<file path="src/rtl/matrix3_band_sequencer.sv">
`default_nettype none
// ============================================================================
// Module   : matrix3_band_sequencer
// Purpose  : Fills one 4-row band of the 640x4 3x3-matrix frame buffer from
//            a raster pixel stream, then scans that band. Each pixel's
//            8-neighbour matrix is presented downstream with a valid/ready
//            handshake. The block alternates fill and scan, one band at a time.
// Ports    : I_CLK, I_RESET_N (async, active low)
//            I_PIXEL / I_PIXEL_VALID / O_PIXEL_READY   upstream stream
//            O_BUF_COLUMN / O_BUF_ROW / O_BUF_PIXEL    buffer address + data
//            O_BUF_WRITE_ENABLE / O_BUF_READ_ENABLE    buffer strobes
//            I_BUF_MATRIX                              buffer matrix output
//            O_MATRIX / O_MATRIX_ROW / O_MATRIX_COLUMN downstream matrix
//            O_MATRIX_VALID / I_MATRIX_READY           downstream handshake
//            O_BAND_DONE                               last matrix accepted
// Revision : 1.0 - initial release
// ============================================================================
module matrix3_band_sequencer #(
  parameter int P_COLUMNS     = 640,
  parameter int P_ROWS        = 4,
  parameter int P_PIXEL_DEPTH = 8
) (
  input  logic                           I_CLK,
  input  logic                           I_RESET_N,
  input  logic [P_PIXEL_DEPTH-1:0]       I_PIXEL,
  input  logic                           I_PIXEL_VALID,
  output logic                           O_PIXEL_READY,
  output logic [$clog2(P_COLUMNS)-1:0]   O_BUF_COLUMN,
  output logic [$clog2(P_ROWS)-1:0]      O_BUF_ROW,
  output logic [P_PIXEL_DEPTH-1:0]       O_BUF_PIXEL,
  output logic                           O_BUF_WRITE_ENABLE,
  output logic                           O_BUF_READ_ENABLE,
  input  logic [8*P_PIXEL_DEPTH-1:0]     I_BUF_MATRIX,
  output logic [8*P_PIXEL_DEPTH-1:0]     O_MATRIX,
  output logic [$clog2(P_ROWS)-1:0]      O_MATRIX_ROW,
  output logic [$clog2(P_COLUMNS)-1:0]   O_MATRIX_COLUMN,
  output logic                           O_MATRIX_VALID,
  input  logic                           I_MATRIX_READY,
  output logic                           O_BAND_DONE
);

  localparam int c_COL_W = $clog2(P_COLUMNS);
  localparam int c_ROW_W = $clog2(P_ROWS);
  localparam int c_MAT_W = 8 * P_PIXEL_DEPTH;
  localparam logic [c_COL_W-1:0] c_LAST_COL = c_COL_W'(P_COLUMNS - 1);
  localparam logic [c_ROW_W-1:0] c_LAST_ROW = c_ROW_W'(P_ROWS - 1);

  typedef enum logic [2:0] {
    S_FILL     = 3'd0,
    S_RD_ISSUE = 3'd1,
    S_RD_WAIT  = 3'd2,
    S_RD_LATCH = 3'd3,
    S_HOLD     = 3'd4
  } state_t;

  state_t r_state, w_state_next;

  // Registered outputs and pointers
  logic                     r_pixel_ready,  w_pixel_ready_next;
  logic [c_COL_W-1:0]       r_buf_col,      w_buf_col_next;
  logic [c_ROW_W-1:0]       r_buf_row,      w_buf_row_next;
  logic [P_PIXEL_DEPTH-1:0] r_buf_pixel,    w_buf_pixel_next;
  logic                     r_buf_we,       w_buf_we_next;
  logic                     r_buf_re,       w_buf_re_next;
  logic [c_MAT_W-1:0]       r_matrix,       w_matrix_next;
  logic [c_ROW_W-1:0]       r_mat_row,      w_mat_row_next;
  logic [c_COL_W-1:0]       r_mat_col,      w_mat_col_next;
  logic                     r_mat_valid,    w_mat_valid_next;
  logic                     r_band_done,    w_band_done_next;
  logic [c_ROW_W-1:0]       r_wr_row,       w_wr_row_next;
  logic [c_COL_W-1:0]       r_wr_col,       w_wr_col_next;
  logic [c_ROW_W-1:0]       r_sc_row,       w_sc_row_next;
  logic [c_COL_W-1:0]       r_sc_col,       w_sc_col_next;

  logic w_accept;
  logic w_handshake;
  logic w_wr_last_col;
  logic w_sc_last_col;

  // Ready is only ever high in FILL, so the accept needs no state qualifier.
  assign w_accept      = I_PIXEL_VALID & r_pixel_ready;
  assign w_handshake   = r_mat_valid & I_MATRIX_READY;
  assign w_wr_last_col = (r_wr_col == c_LAST_COL);
  assign w_sc_last_col = (r_sc_col == c_LAST_COL);

  always_ff @(posedge I_CLK or negedge I_RESET_N) begin
    if (!I_RESET_N) begin
      r_state <= S_FILL;
    end else begin
      r_state <= w_state_next;
    end
  end

  always_comb begin
    w_state_next       = r_state;
    w_pixel_ready_next = r_pixel_ready;
    w_buf_col_next     = r_buf_col;
    w_buf_row_next     = r_buf_row;
    w_buf_pixel_next   = r_buf_pixel;
    w_buf_we_next      = 1'b0;
    w_buf_re_next      = 1'b0;
    w_matrix_next      = r_matrix;
    w_mat_row_next     = r_mat_row;
    w_mat_col_next     = r_mat_col;
    w_mat_valid_next   = r_mat_valid;
    w_band_done_next   = 1'b0;
    w_wr_row_next      = r_wr_row;
    w_wr_col_next      = r_wr_col;
    w_sc_row_next      = r_sc_row;
    w_sc_col_next      = r_sc_col;

    case (r_state)
      S_FILL: begin
        // Ready comes up on the first edge after reset and stays up
        // until the final pixel of the band is taken.
        w_pixel_ready_next = 1'b1;
        if (w_accept) begin
          w_buf_we_next    = 1'b1;
          w_buf_pixel_next = I_PIXEL;
          w_buf_row_next   = r_wr_row;
          w_buf_col_next   = r_wr_col;
          if (w_wr_last_col && (r_wr_row == c_LAST_ROW)) begin
            w_pixel_ready_next = 1'b0;
            w_wr_row_next      = '0;
            w_wr_col_next      = '0;
            w_state_next       = S_RD_ISSUE;
          end else if (w_wr_last_col) begin
            w_wr_col_next = '0;
            w_wr_row_next = r_wr_row + 1'b1;
          end else begin
            w_wr_col_next = r_wr_col + 1'b1;
          end
        end
      end

      S_RD_ISSUE: begin
        w_buf_re_next  = 1'b1;
        w_buf_row_next = r_sc_row;
        w_buf_col_next = r_sc_col;
        w_state_next   = S_RD_WAIT;
      end

      // Read strobe is on the bus this cycle; the buffer registers the
      // matrix at the end of it.
      S_RD_WAIT: begin
        w_state_next = S_RD_LATCH;
      end

      S_RD_LATCH: begin
        w_matrix_next    = I_BUF_MATRIX;
        w_mat_row_next   = r_sc_row;
        w_mat_col_next   = r_sc_col;
        w_mat_valid_next = 1'b1;
        w_state_next     = S_HOLD;
      end

      S_HOLD: begin
        if (w_handshake) begin
          w_mat_valid_next = 1'b0;
          if (w_sc_last_col && (r_sc_row == c_LAST_ROW)) begin
            w_band_done_next   = 1'b1;
            w_pixel_ready_next = 1'b1;
            w_sc_row_next      = '0;
            w_sc_col_next      = '0;
            w_state_next       = S_FILL;
          end else begin
            if (w_sc_last_col) begin
              w_sc_col_next = '0;
              w_sc_row_next = r_sc_row + 1'b1;
            end else begin
              w_sc_col_next = r_sc_col + 1'b1;
            end
            w_state_next = S_RD_ISSUE;
          end
        end
      end

      default: begin
        w_state_next = S_FILL;
      end
    endcase
  end

  always_ff @(posedge I_CLK or negedge I_RESET_N) begin
    if (!I_RESET_N) begin
      r_pixel_ready <= 1'b0;
      r_buf_col     <= '0;
      r_buf_row     <= '0;
      r_buf_pixel   <= '0;
      r_buf_we      <= 1'b0;
      r_buf_re      <= 1'b0;
      r_matrix      <= '0;
      r_mat_row     <= '0;
      r_mat_col     <= '0;
      r_mat_valid   <= 1'b0;
      r_band_done   <= 1'b0;
      r_wr_row      <= '0;
      r_wr_col      <= '0;
      r_sc_row      <= '0;
      r_sc_col      <= '0;
    end else begin
      r_pixel_ready <= w_pixel_ready_next;
      r_buf_col     <= w_buf_col_next;
      r_buf_row     <= w_buf_row_next;
      r_buf_pixel   <= w_buf_pixel_next;
      r_buf_we      <= w_buf_we_next;
      r_buf_re      <= w_buf_re_next;
      r_matrix      <= w_matrix_next;
      r_mat_row     <= w_mat_row_next;
      r_mat_col     <= w_mat_col_next;
      r_mat_valid   <= w_mat_valid_next;
      r_band_done   <= w_band_done_next;
      r_wr_row      <= w_wr_row_next;
      r_wr_col      <= w_wr_col_next;
      r_sc_row      <= w_sc_row_next;
      r_sc_col      <= w_sc_col_next;
    end
  end

  assign O_PIXEL_READY      = r_pixel_ready;
  assign O_BUF_COLUMN       = r_buf_col;
  assign O_BUF_ROW          = r_buf_row;
  assign O_BUF_PIXEL        = r_buf_pixel;
  assign O_BUF_WRITE_ENABLE = r_buf_we;
  assign O_BUF_READ_ENABLE  = r_buf_re;
  assign O_MATRIX           = r_matrix;
  assign O_MATRIX_ROW       = r_mat_row;
  assign O_MATRIX_COLUMN    = r_mat_col;
  assign O_MATRIX_VALID     = r_mat_valid;
  assign O_BAND_DONE        = r_band_done;

endmodule
`default_nettype wire

</file>
<file path="config.mk">
export PLATFORM = ihp-sg13g2
export DESIGN_NAME = matrix3_band_sequencer
export DESIGN_NICKNAME = d
export VERILOG_FILES = /design/src/rtl/matrix3_band_sequencer.sv
export SDC_FILE = /design/constraint.sdc
export NUM_CORES = 1
export LEC_CHECK = 0
export BUFFER_PORTS_ARGS = -buffer_cell sg13g2_buf_2
export CAP_MARGIN = 20
export CORE_MARGIN = 24
export CORE_UTILIZATION = 30
export CTS_BUF_LIST = sg13g2_buf_2 sg13g2_buf_4 sg13g2_buf_8
export CTS_CLUSTER_DIAMETER = 60
export DETAILED_ROUTE_END_ITERATION = 10
export PLACE_DENSITY = 0.49
export SYNTH_ARGS = -nofsm -noshare
export SYNTH_HDL_FRONTEND = slang
export SYNTH_SLANG_ARGS = --single-unit
</file>
<file path="constraint.sdc">
create_clock -name I_CLK -period 1.65 [get_ports I_CLK]
set_input_delay 0.165 -clock I_CLK [delete_from_list [all_inputs] [get_ports I_CLK]]
set_output_delay 0.165 -clock I_CLK [all_outputs]
set_load 0.01 [all_outputs]
</file>
==> results of run 1 <==
-- path summary, 6_finish.rpt --
kind / from / end / slack, ns / depth (start not counted)
worst max-delay path: r_state[0]$_DFFE_PN0P_ / O_MATRIX[18]$_DFFE_PN0P_ / 0.34 / 5
worst min-delay path: I_PIXEL[4] / O_BUF_PIXEL[4]$_DFFE_PN0P_ / 0.06 / 2
worst max register to register: r_state[0]$_DFFE_PN0P_ / O_MATRIX[18]$_DFFE_PN0P_ / 0.34 / 5
worst min register to register: O_MATRIX_COLUMN[9]$_DFFE_PN0P_ / O_MATRIX_COLUMN[9]$_DFFE_PN0P_ / 0.29 / 2
max in group asynchronous: I_RESET_N / r_wr_col[9]$_DFFE_PN0P_ / 0.94 / 3
min in group asynchronous: I_RESET_N / O_MATRIX_COLUMN[0]$_DFFE_PN0P_ / 0.14 / 1
-- state kept, by name, indices dropped and copies added (netlist names) --
register and count:
r_wr_row 2, r_state 3, O_BAND_DONE 1, O_PIXEL_READY 1
r_wr_col 10, r_sc_row 2, O_MATRIX_COLUMN 10, r_sc_col 10
O_MATRIX_VALID 1, O_BUF_COLUMN 10, O_MATRIX_ROW 2, O_BUF_ROW 2
O_MATRIX 64, O_BUF_PIXEL 8, O_BUF_WRITE_ENABLE 1, O_BUF_READ_ENABLE 1
-- worst max-delay path, delay by kind of cell, from the launching register on --
kind	cells	cell delay, ns
buffers and inverters	2	0.40
flip-flops	1	0.21
multiplexers	1	0.18
AND/OR/NAND/NOR	2	0.38
-- power groups by stage --
stage	clock network (mW)	logic (mW)	registers, mW
2_1_floorplan	0	0.201	4.59
3_3_place_gp	0	0.514	4.58
3_5_place_dp	0	0.525	4.58
4_1_cts	3.23	0.529	4.55
5_1_grt	3.40	0.567	4.57
6_report	3.17	0.512	4.55
-- kinds of logic (layout without fill, tap and decap cells) --
logic type	after synthesis	count (layout)	share of synthesized area, %
XOR/XNOR	21	21	3.24
AND/OR/NAND/NOR	67	67	6.41
buffers and inverters	19	275	1.87
multiplexers	103	103	20.1
AO/OA/AOI/OAI	16	16	1.70
flip-flops	128	128	66.7
-- cell usage in the layout (no fill, tap or decap) --
master,count
nor4_2,2
nor3_1,3
or2_1,2
nand3b_1,1
mux2_2,9
a22oi_1,1
a21o_1,2
a21oi_1,4
nand2b_1,1
buf_8,49
and4_1,1
xor2_1,5
buf_2,182
nor2_2,1
nor2b_1,3
and3_1,1
nor2_1,14
a221oi_1,1
inv_1,4
o21ai_1,8
or4_1,1
xnor2_1,16
buf_4,3
and2_1,2
nand3_1,8
nand4_1,5
mux2_1,94
dfrbpq_1,128
nand2_1,21
or3_1,1
buf_1,37
-- routing by layer --
metal / GRT usage (%) / share of wire, % / vias to the layer above
Metal5: 0 / 0 / -
Metal4: 0 / 0.59 / 0
Metal3: 10.2 / 50 / 14
Metal2: 12.8 / 49 / 1671
Metal1: - / - / 1868
-- area by class of cell --
| cell class | instances | area (um2) | area share [%] |
|---|---|---|---|
| multi-input combinational | 207 | 2950 | 23.9 |
| timing repair buffer | 222 | 1960 | 15.9 |
| inverter | 4 | 21.8 | 0.176 |
| sequential | 128 | 6270 | 50.7 |
| clock buffer | 49 | 1160 | 9.35 |
-- stage by stage --
step	power, mW	util (%)
2_1_floorplan	4.79	-
3_3_place_gp	5.09	36.5
3_5_place_dp	5.10	36.5
4_1_cts	8.31	40.3
5_1_grt	8.54	40.3
6_report	8.23	40.3
==> metrics, run 1 <==
post-route cell area 12,400 um2; setup repair after global routing missed its margin no; post-synth net total 430; Root Buffer Master buf_8; core region area 30,700 um2; data required time at the worst endpoint 1.83 ns; share of layout cells above drive strength 1 40.3%; Final ANT Viol Nets 0; number of antenna violations at the first check in global routing 0; total via count in the routed design 3,553; tightest slew margin relative to the limit 84.1%; share of power burned in the clock network 38.5%; grt total ovfl 0; DRT iter0 DRCs 146; aggregate global-route resource usage 5.68%; Hold WS 0.0587 ns; total clock sinks 128; # Post-CTS Setup Buffers 0; Critical-path top delay cell nand2_1; DP Area 11,200 um2; height of the chip 225 um; worst setup timing slack at the placement stage 0.306 ns; I/O pin count 177; switching component of the power 1.33 mW; global-route wire length before repair 31,700 um; layout net count 688; Leakage Power 1240 nW; fill cell instance count of the final layout 1,860; final instance count without filler cells 610; Metal3 routed wirelength 10,800 um; final critical delay including setup and external delays 1.31 ns; P per Cell Area 666 nW/um2; Internal Pwr Total 6.90 mW; transition time of the tightest slew-check pin 0.399 ns; synthesized netlist cell count 354; Inst Count DP 561; Antenna Cells 0; Metal4 routed wirelength 127 um; number of global-route vias before repair 4,056; sequential share of the synthesized area 66.7%; Initial Util 30.6%; number of distinct library cells after synthesis 31; DRC violations left 0; hold violation total from the final report 0; pin count of the biggest net entering global routing 17; Clk pin slew, worst setup/hold paths 0.02 ns; status finished with violations; relative area change from synthesis to final layout 31.5%; std cell rows 46; Final Routed Wirelength 21,500 um; critical path arrival 1.48 ns; register share of total power 55.3%; path type of the worst setup path reg2reg; post-synth top area share 66.7%; width of the chip 225 um; combinational power share 6.2%; number of buffers inserted during clock tree synthesis 49; CP max FO 8; Yosys Warn Count 1; max-fanout violation count 1; leading cell types by total area after synthesis dfrbpq_1 (67%), mux2_1 (18%), xnor2_1 (2.5%); number of violations of the max-capacitance limit 0; failing checks fanout limit; clock insertion delay at the later pin of the skew report 0.30 ns; Setup violations, final 0; buffers added on ports 176; die area 50,600 um2; routability cong. 0.593; mean area per synthesized cell 26.5 um2; switching part of the total 16.2%; hold-fix buffers at CTS 0; register bit count reported by yosys 128; skew final 0.00427 ns; final number of max-transition violations 0; number of detailed-route iterations in the first pass 4; kind of end point of the critical path flip-flop; crit-path max cell delay 0.23 ns; half-perimeter wire length of the detailed placement result 16,900 um; CTS H-tree depth 5; CTS tree built; maximum resistive drop on vdd 7.68 mV; cell type with the highest aggregate area in the netlist dfrbpq_1; DR WL/cell 35.2 um; combined area of all synthesized cells 9400 um2; TAP cells 0; Critical Path, Cell by Cell nor2b_1 > nand2_1 > buf_2 > buf_1 > mux2_1; element type at the critical path start flip-flop; leading register cell type out of synthesis dfrbpq_1; maximum clock rate 0.764 GHz; Total Neg Setup Slack 0 ns; via-per-instance ratio 5.82; worst min-delay path class in2reg; post-cts resize count 0; cell types with the highest counts after synthesis dfrbpq_1 (128), mux2_1 (94), nand2_1 (21); setup slack after layout 0.341 ns; final worst-path cycle share 79.4%; routed length on Metal2 10,600 um; Max clock buf depth 3; cell with the most instances after synthesis dfrbpq_1
Power figures use the tool's default switching activity.
==> run 2, diff against run 1 <==
--- a/config.mk
+++ b/config.mk
@@ -5,6 +5,7 @@
 export SDC_FILE = /design/constraint.sdc
 export NUM_CORES = 1
 export LEC_CHECK = 0
+export ABC_AREA = 1
 export BUFFER_PORTS_ARGS = -buffer_cell sg13g2_buf_2
 export CAP_MARGIN = 20
 export CORE_MARGIN = 24
@@ -12,7 +13,7 @@
 export CTS_BUF_LIST = sg13g2_buf_2 sg13g2_buf_4 sg13g2_buf_8
 export CTS_CLUSTER_DIAMETER = 60
 export DETAILED_ROUTE_END_ITERATION = 10
-export PLACE_DENSITY = 0.49
+export PLACE_DENSITY = 0.51
 export SYNTH_ARGS = -nofsm -noshare
 export SYNTH_HDL_FRONTEND = slang
 export SYNTH_SLANG_ARGS = --single-unit
==> constraint.sdc (replaced) <==
create_clock -name I_CLK -period 1.1 [get_ports I_CLK]
set_input_delay 0.11 -clock I_CLK [delete_from_list [all_inputs] [get_ports I_CLK]]
set_output_delay 0.11 -clock I_CLK [all_outputs]
set_load 0.01 [all_outputs]
==> run 2 against run 1 <==
The run ends with fanout limit, setup timing unresolved. Flip-flop and latch count did not move. Final cell count rose by 29%. Combinational power rose to 10 times the previous value. Critical path depth rose by 3. Area after synthesis rose by 0.25%. Global-route usage rose by 0.42 points.
==> metrics, run 2 <==
status finished with violations; failing checks fanout limit, setup timing; DRC violations left 0; P per Cell Area 1400 nW/um2; Critical Path, Cell by Cell nor2_2 > nand3_1 > nor2_2 > nand2_2 > nor3_2 > nand2_2 > buf_1 > xnor2_1; Yosys Warn Count 1; cell types with the highest counts after synthesis dfrbpq_1 (128), mux2_1 (72), nand2_1 (38); register bit count reported by yosys 128; transition time of the tightest slew-check pin 0.222 ns; relative area change from synthesis to final layout 49.1%; Root Buffer Master buf_8; CTS H-tree depth 5; maximum resistive drop on vdd 16.2 mV; category of cells accounting for the largest share of critical-path delay simple AND/OR/NAND/NOR gates; number of distinct library cells after synthesis 23; CP Capture Point r_wr_col[5]$_DFFE_PN0P_; startpoint of the most critical register-to-register path r_state[1]$_DFFE_PN0P_; Metal4 routed wirelength 95 um; aggregate global-route resource usage 6.09%; Initial Util 30.6%; post-synth top area share 66.6%; width of the chip 225 um; element type at the critical path start flip-flop; end of the worst register-to-register path r_wr_col[5]$_DFFE_PN0P_; number of detailed-route iterations in the first pass 4; CTS tree built; setup slack of the most critical reg-to-reg path -0.02 ns; Final ANT Viol Nets 0; flip-flop count of the largest register, all copies and words added 64; number of cells on the critical path 8; cell with the most instances after synthesis dfrbpq_1; std cell rows 46; final critical delay including setup and external delays 1.12 ns; switching component of the power 4.67 mW; I/O pin count 177; CP max FO 4; Setup violations, final 2; source of the critical timing path r_state[1]$_DFFE_PN0P_; number of buffers inserted during clock tree synthesis 49; skew final 0.00952 ns; post-route core utilization 45.6%; half-perimeter wire length of the detailed placement result 17,600 um; core region area 30,800 um2; kind of end point of the critical path flip-flop; routed length on Metal2 12,200 um; via-per-instance ratio 5.40; synthesized netlist cell count 416; sum of buffers and inverters on the critical path 1; worst min-delay path class in2reg; cell type with the highest aggregate area in the netlist dfrbpq_1; final number of max-transition violations 0; height of the chip 225 um; Antenna Cells 0; register share of total power 49.4%; total via count in the routed design 4,247; leading register cell type out of synthesis dfrbpq_1; setup repair after global routing missed its margin yes; data required time at the worst endpoint 1.28 ns; switching part of the total 23.8%; sequential share of the synthesized area 66.6%; clock insertion delay at the later pin of the skew report 0.30 ns; Total Neg Setup Slack -0.0193 ns; path type of the worst setup path reg2reg; Leakage Power 1170 nW; leading cell types by total area after synthesis dfrbpq_1 (67%), mux2_1 (14%), nand2_1 (2.9%); pin count of the biggest net entering global routing 17; cell depth of the worst flop-to-flop path 8; buffers added on ports 176; Internal Pwr Total 15.0 mW; crit-path max cell delay 0.18 ns; grt total ovfl 0; number of antenna violations at the first check in global routing 0; post-synth net total 492; tightest slew margin relative to the limit 91.2%; TAP cells 0; Final Routed Wirelength 23,900 um; Critical-path top delay cell dfrbpq_1; Max clock buf depth 3; layout net count 864; DRT iter0 DRCs 130; die area 50,700 um2; share of power burned in the clock network 24.5%; share of layout cells above drive strength 1 36.6%; combined area of all synthesized cells 9420 um2; routability cong. 0.616; global-route wire length before repair 34,400 um; combinational power share 26.1%; hold violation total from the final report 0; maximum clock rate 0.895 GHz; Clk pin slew, worst setup/hold paths 0.03 ns; top library cells by usage in the layout, fill and taps aside buf_2 (201), dfrbpq_1 (123), mux2_1 (72), dlygate4sd3_1 (68), buf_1 (60); Metal3 routed wirelength 11,600 um; total clock sinks 128; final worst-path cycle share 102%; number of violations of the max-capacitance limit 0; most common library cell in the layout ignoring fill and taps buf_2; number of global-route vias before repair 4,553; mean area per synthesized cell 22.6 um2; setup slack after layout -0.0174 ns; max-fanout violation count 1; fill cell instance count of the final layout 1,737; critical path arrival 1.30 ns; DR WL/cell 30.4 um
==> run 2: cell count changes in the layout (fill, tap and decap cells not counted), sizes merged, moves of 5 or more <==
cell / before / now
a21oi: 4 / 26
buf: 271 / 317
dlygate4sd3: 0 / 68
inv: 4 / 31
mux2: 103 / 72
nand2: 21 / 42
nor2: 15 / 28
nor3: 3 / 8
o21ai: 8 / 25
==> run 2: worst min path at each step <==
stage	startpoint	to	slack (ns)	cells after the start
final	I_BUF_MATRIX[35]	O_MATRIX[35]$_DFFE_PN0P_	0.02	2
after floorplan	I_RESET_N	O_BAND_DONE$_DFF_PN0_	0.21	0
after detailed placement	O_MATRIX_COLUMN[2]$_DFFE_PN0P_	O_MATRIX_COLUMN[2]$_DFFE_PN0P_	0.28	2
after global routing	I_BUF_MATRIX[17]	O_MATRIX[17]$_DFFE_PN0P_	0.00006	2
after CTS	I_BUF_MATRIX[17]	O_MATRIX[17]$_DFFE_PN0P_	0.001	2
after global placement	O_MATRIX_COLUMN[2]$_DFFE_PN0P_	O_MATRIX_COLUMN[2]$_DFFE_PN0P_	0.28	2
==> run 2: area by class of cell <==
cell class              instances  area (um2)  area share (%)
inverters                      31         172            1.23
flip-flops and latches        128        6280            44.7
repair buffers                336        3500            24.9
multi-input cells             242        2940            21.0
clock buffers                  49        1160            8.23
==> run 2: timing repair <==
item,4_1_cts,5_1_grt
setup endpoints to repair,5,71
endpoints found under the hold margin,63,5
pin swaps,0,15
hold buffers,63,5
setup buffers,0,9
resized for setup,3,29
gates cloned,0,0
==> run 2: kinds of logic (layout without fill, tap and decap cells) <==
group,Yosys count,after routing,synth area share (%)
and+or+nand+nor,102,102,9.07
xor gates and xnor gates,17,17,2.62
AOI/OAI and AO/OA,51,51,4.91
DFF,128,128,66.6
buffers and inverters,46,416,2.98
muxes,72,72,13.9
==> run 2: stage by stage <==
step	setup slack (ns)	total power [mW]	hold WS, ns	cell area [um2]	std cells
final	-0.0174	19.6	0.0196	14100	786
after global routing	-0.110	20.6	0.0000646	14100	786
after CTS	0.00390	19.6	0.00113	13800	772
after detailed placement	-0.0122	14.6	0.283	11600	660
after global placement	0.00450	14.5	0.280	11600	660
after floorplan	0.0284	12.1	0.207	9420	416
==> run 2: worst reg2reg max path, stage by stage (launching register included) <==
cell      delay [ns]
dfrbpq_1        0.18
nor2_2          0.09
nand3_1         0.12
nor2_2          0.11
nand2_2         0.07
nor3_2          0.18
nand2_2         0.09
buf_1           0.08
xnor2_1         0.08
==> run 2: layer usage <==
layer / vias to the layer above / share of wire [%] / global-route usage [%]
Metal4: 0 / 0.40 / 0
Metal1: 2250 / - / -
Metal3: 22 / 48 / 10.6
Metal5: - / 0 / 0
Metal2: 1975 / 51 / 14.0
==> run 2: power by group through the flow <==
stage               sequential, mW  combinational [mW]  clock [mW]
floorplan                     9.95                2.12           0
global route                  9.85                5.57        5.14
CTS                           9.66                5.07        4.88
detailed placement            9.70                4.86           0
finish                        9.69                5.12        4.82
global placement              9.66                4.85           0
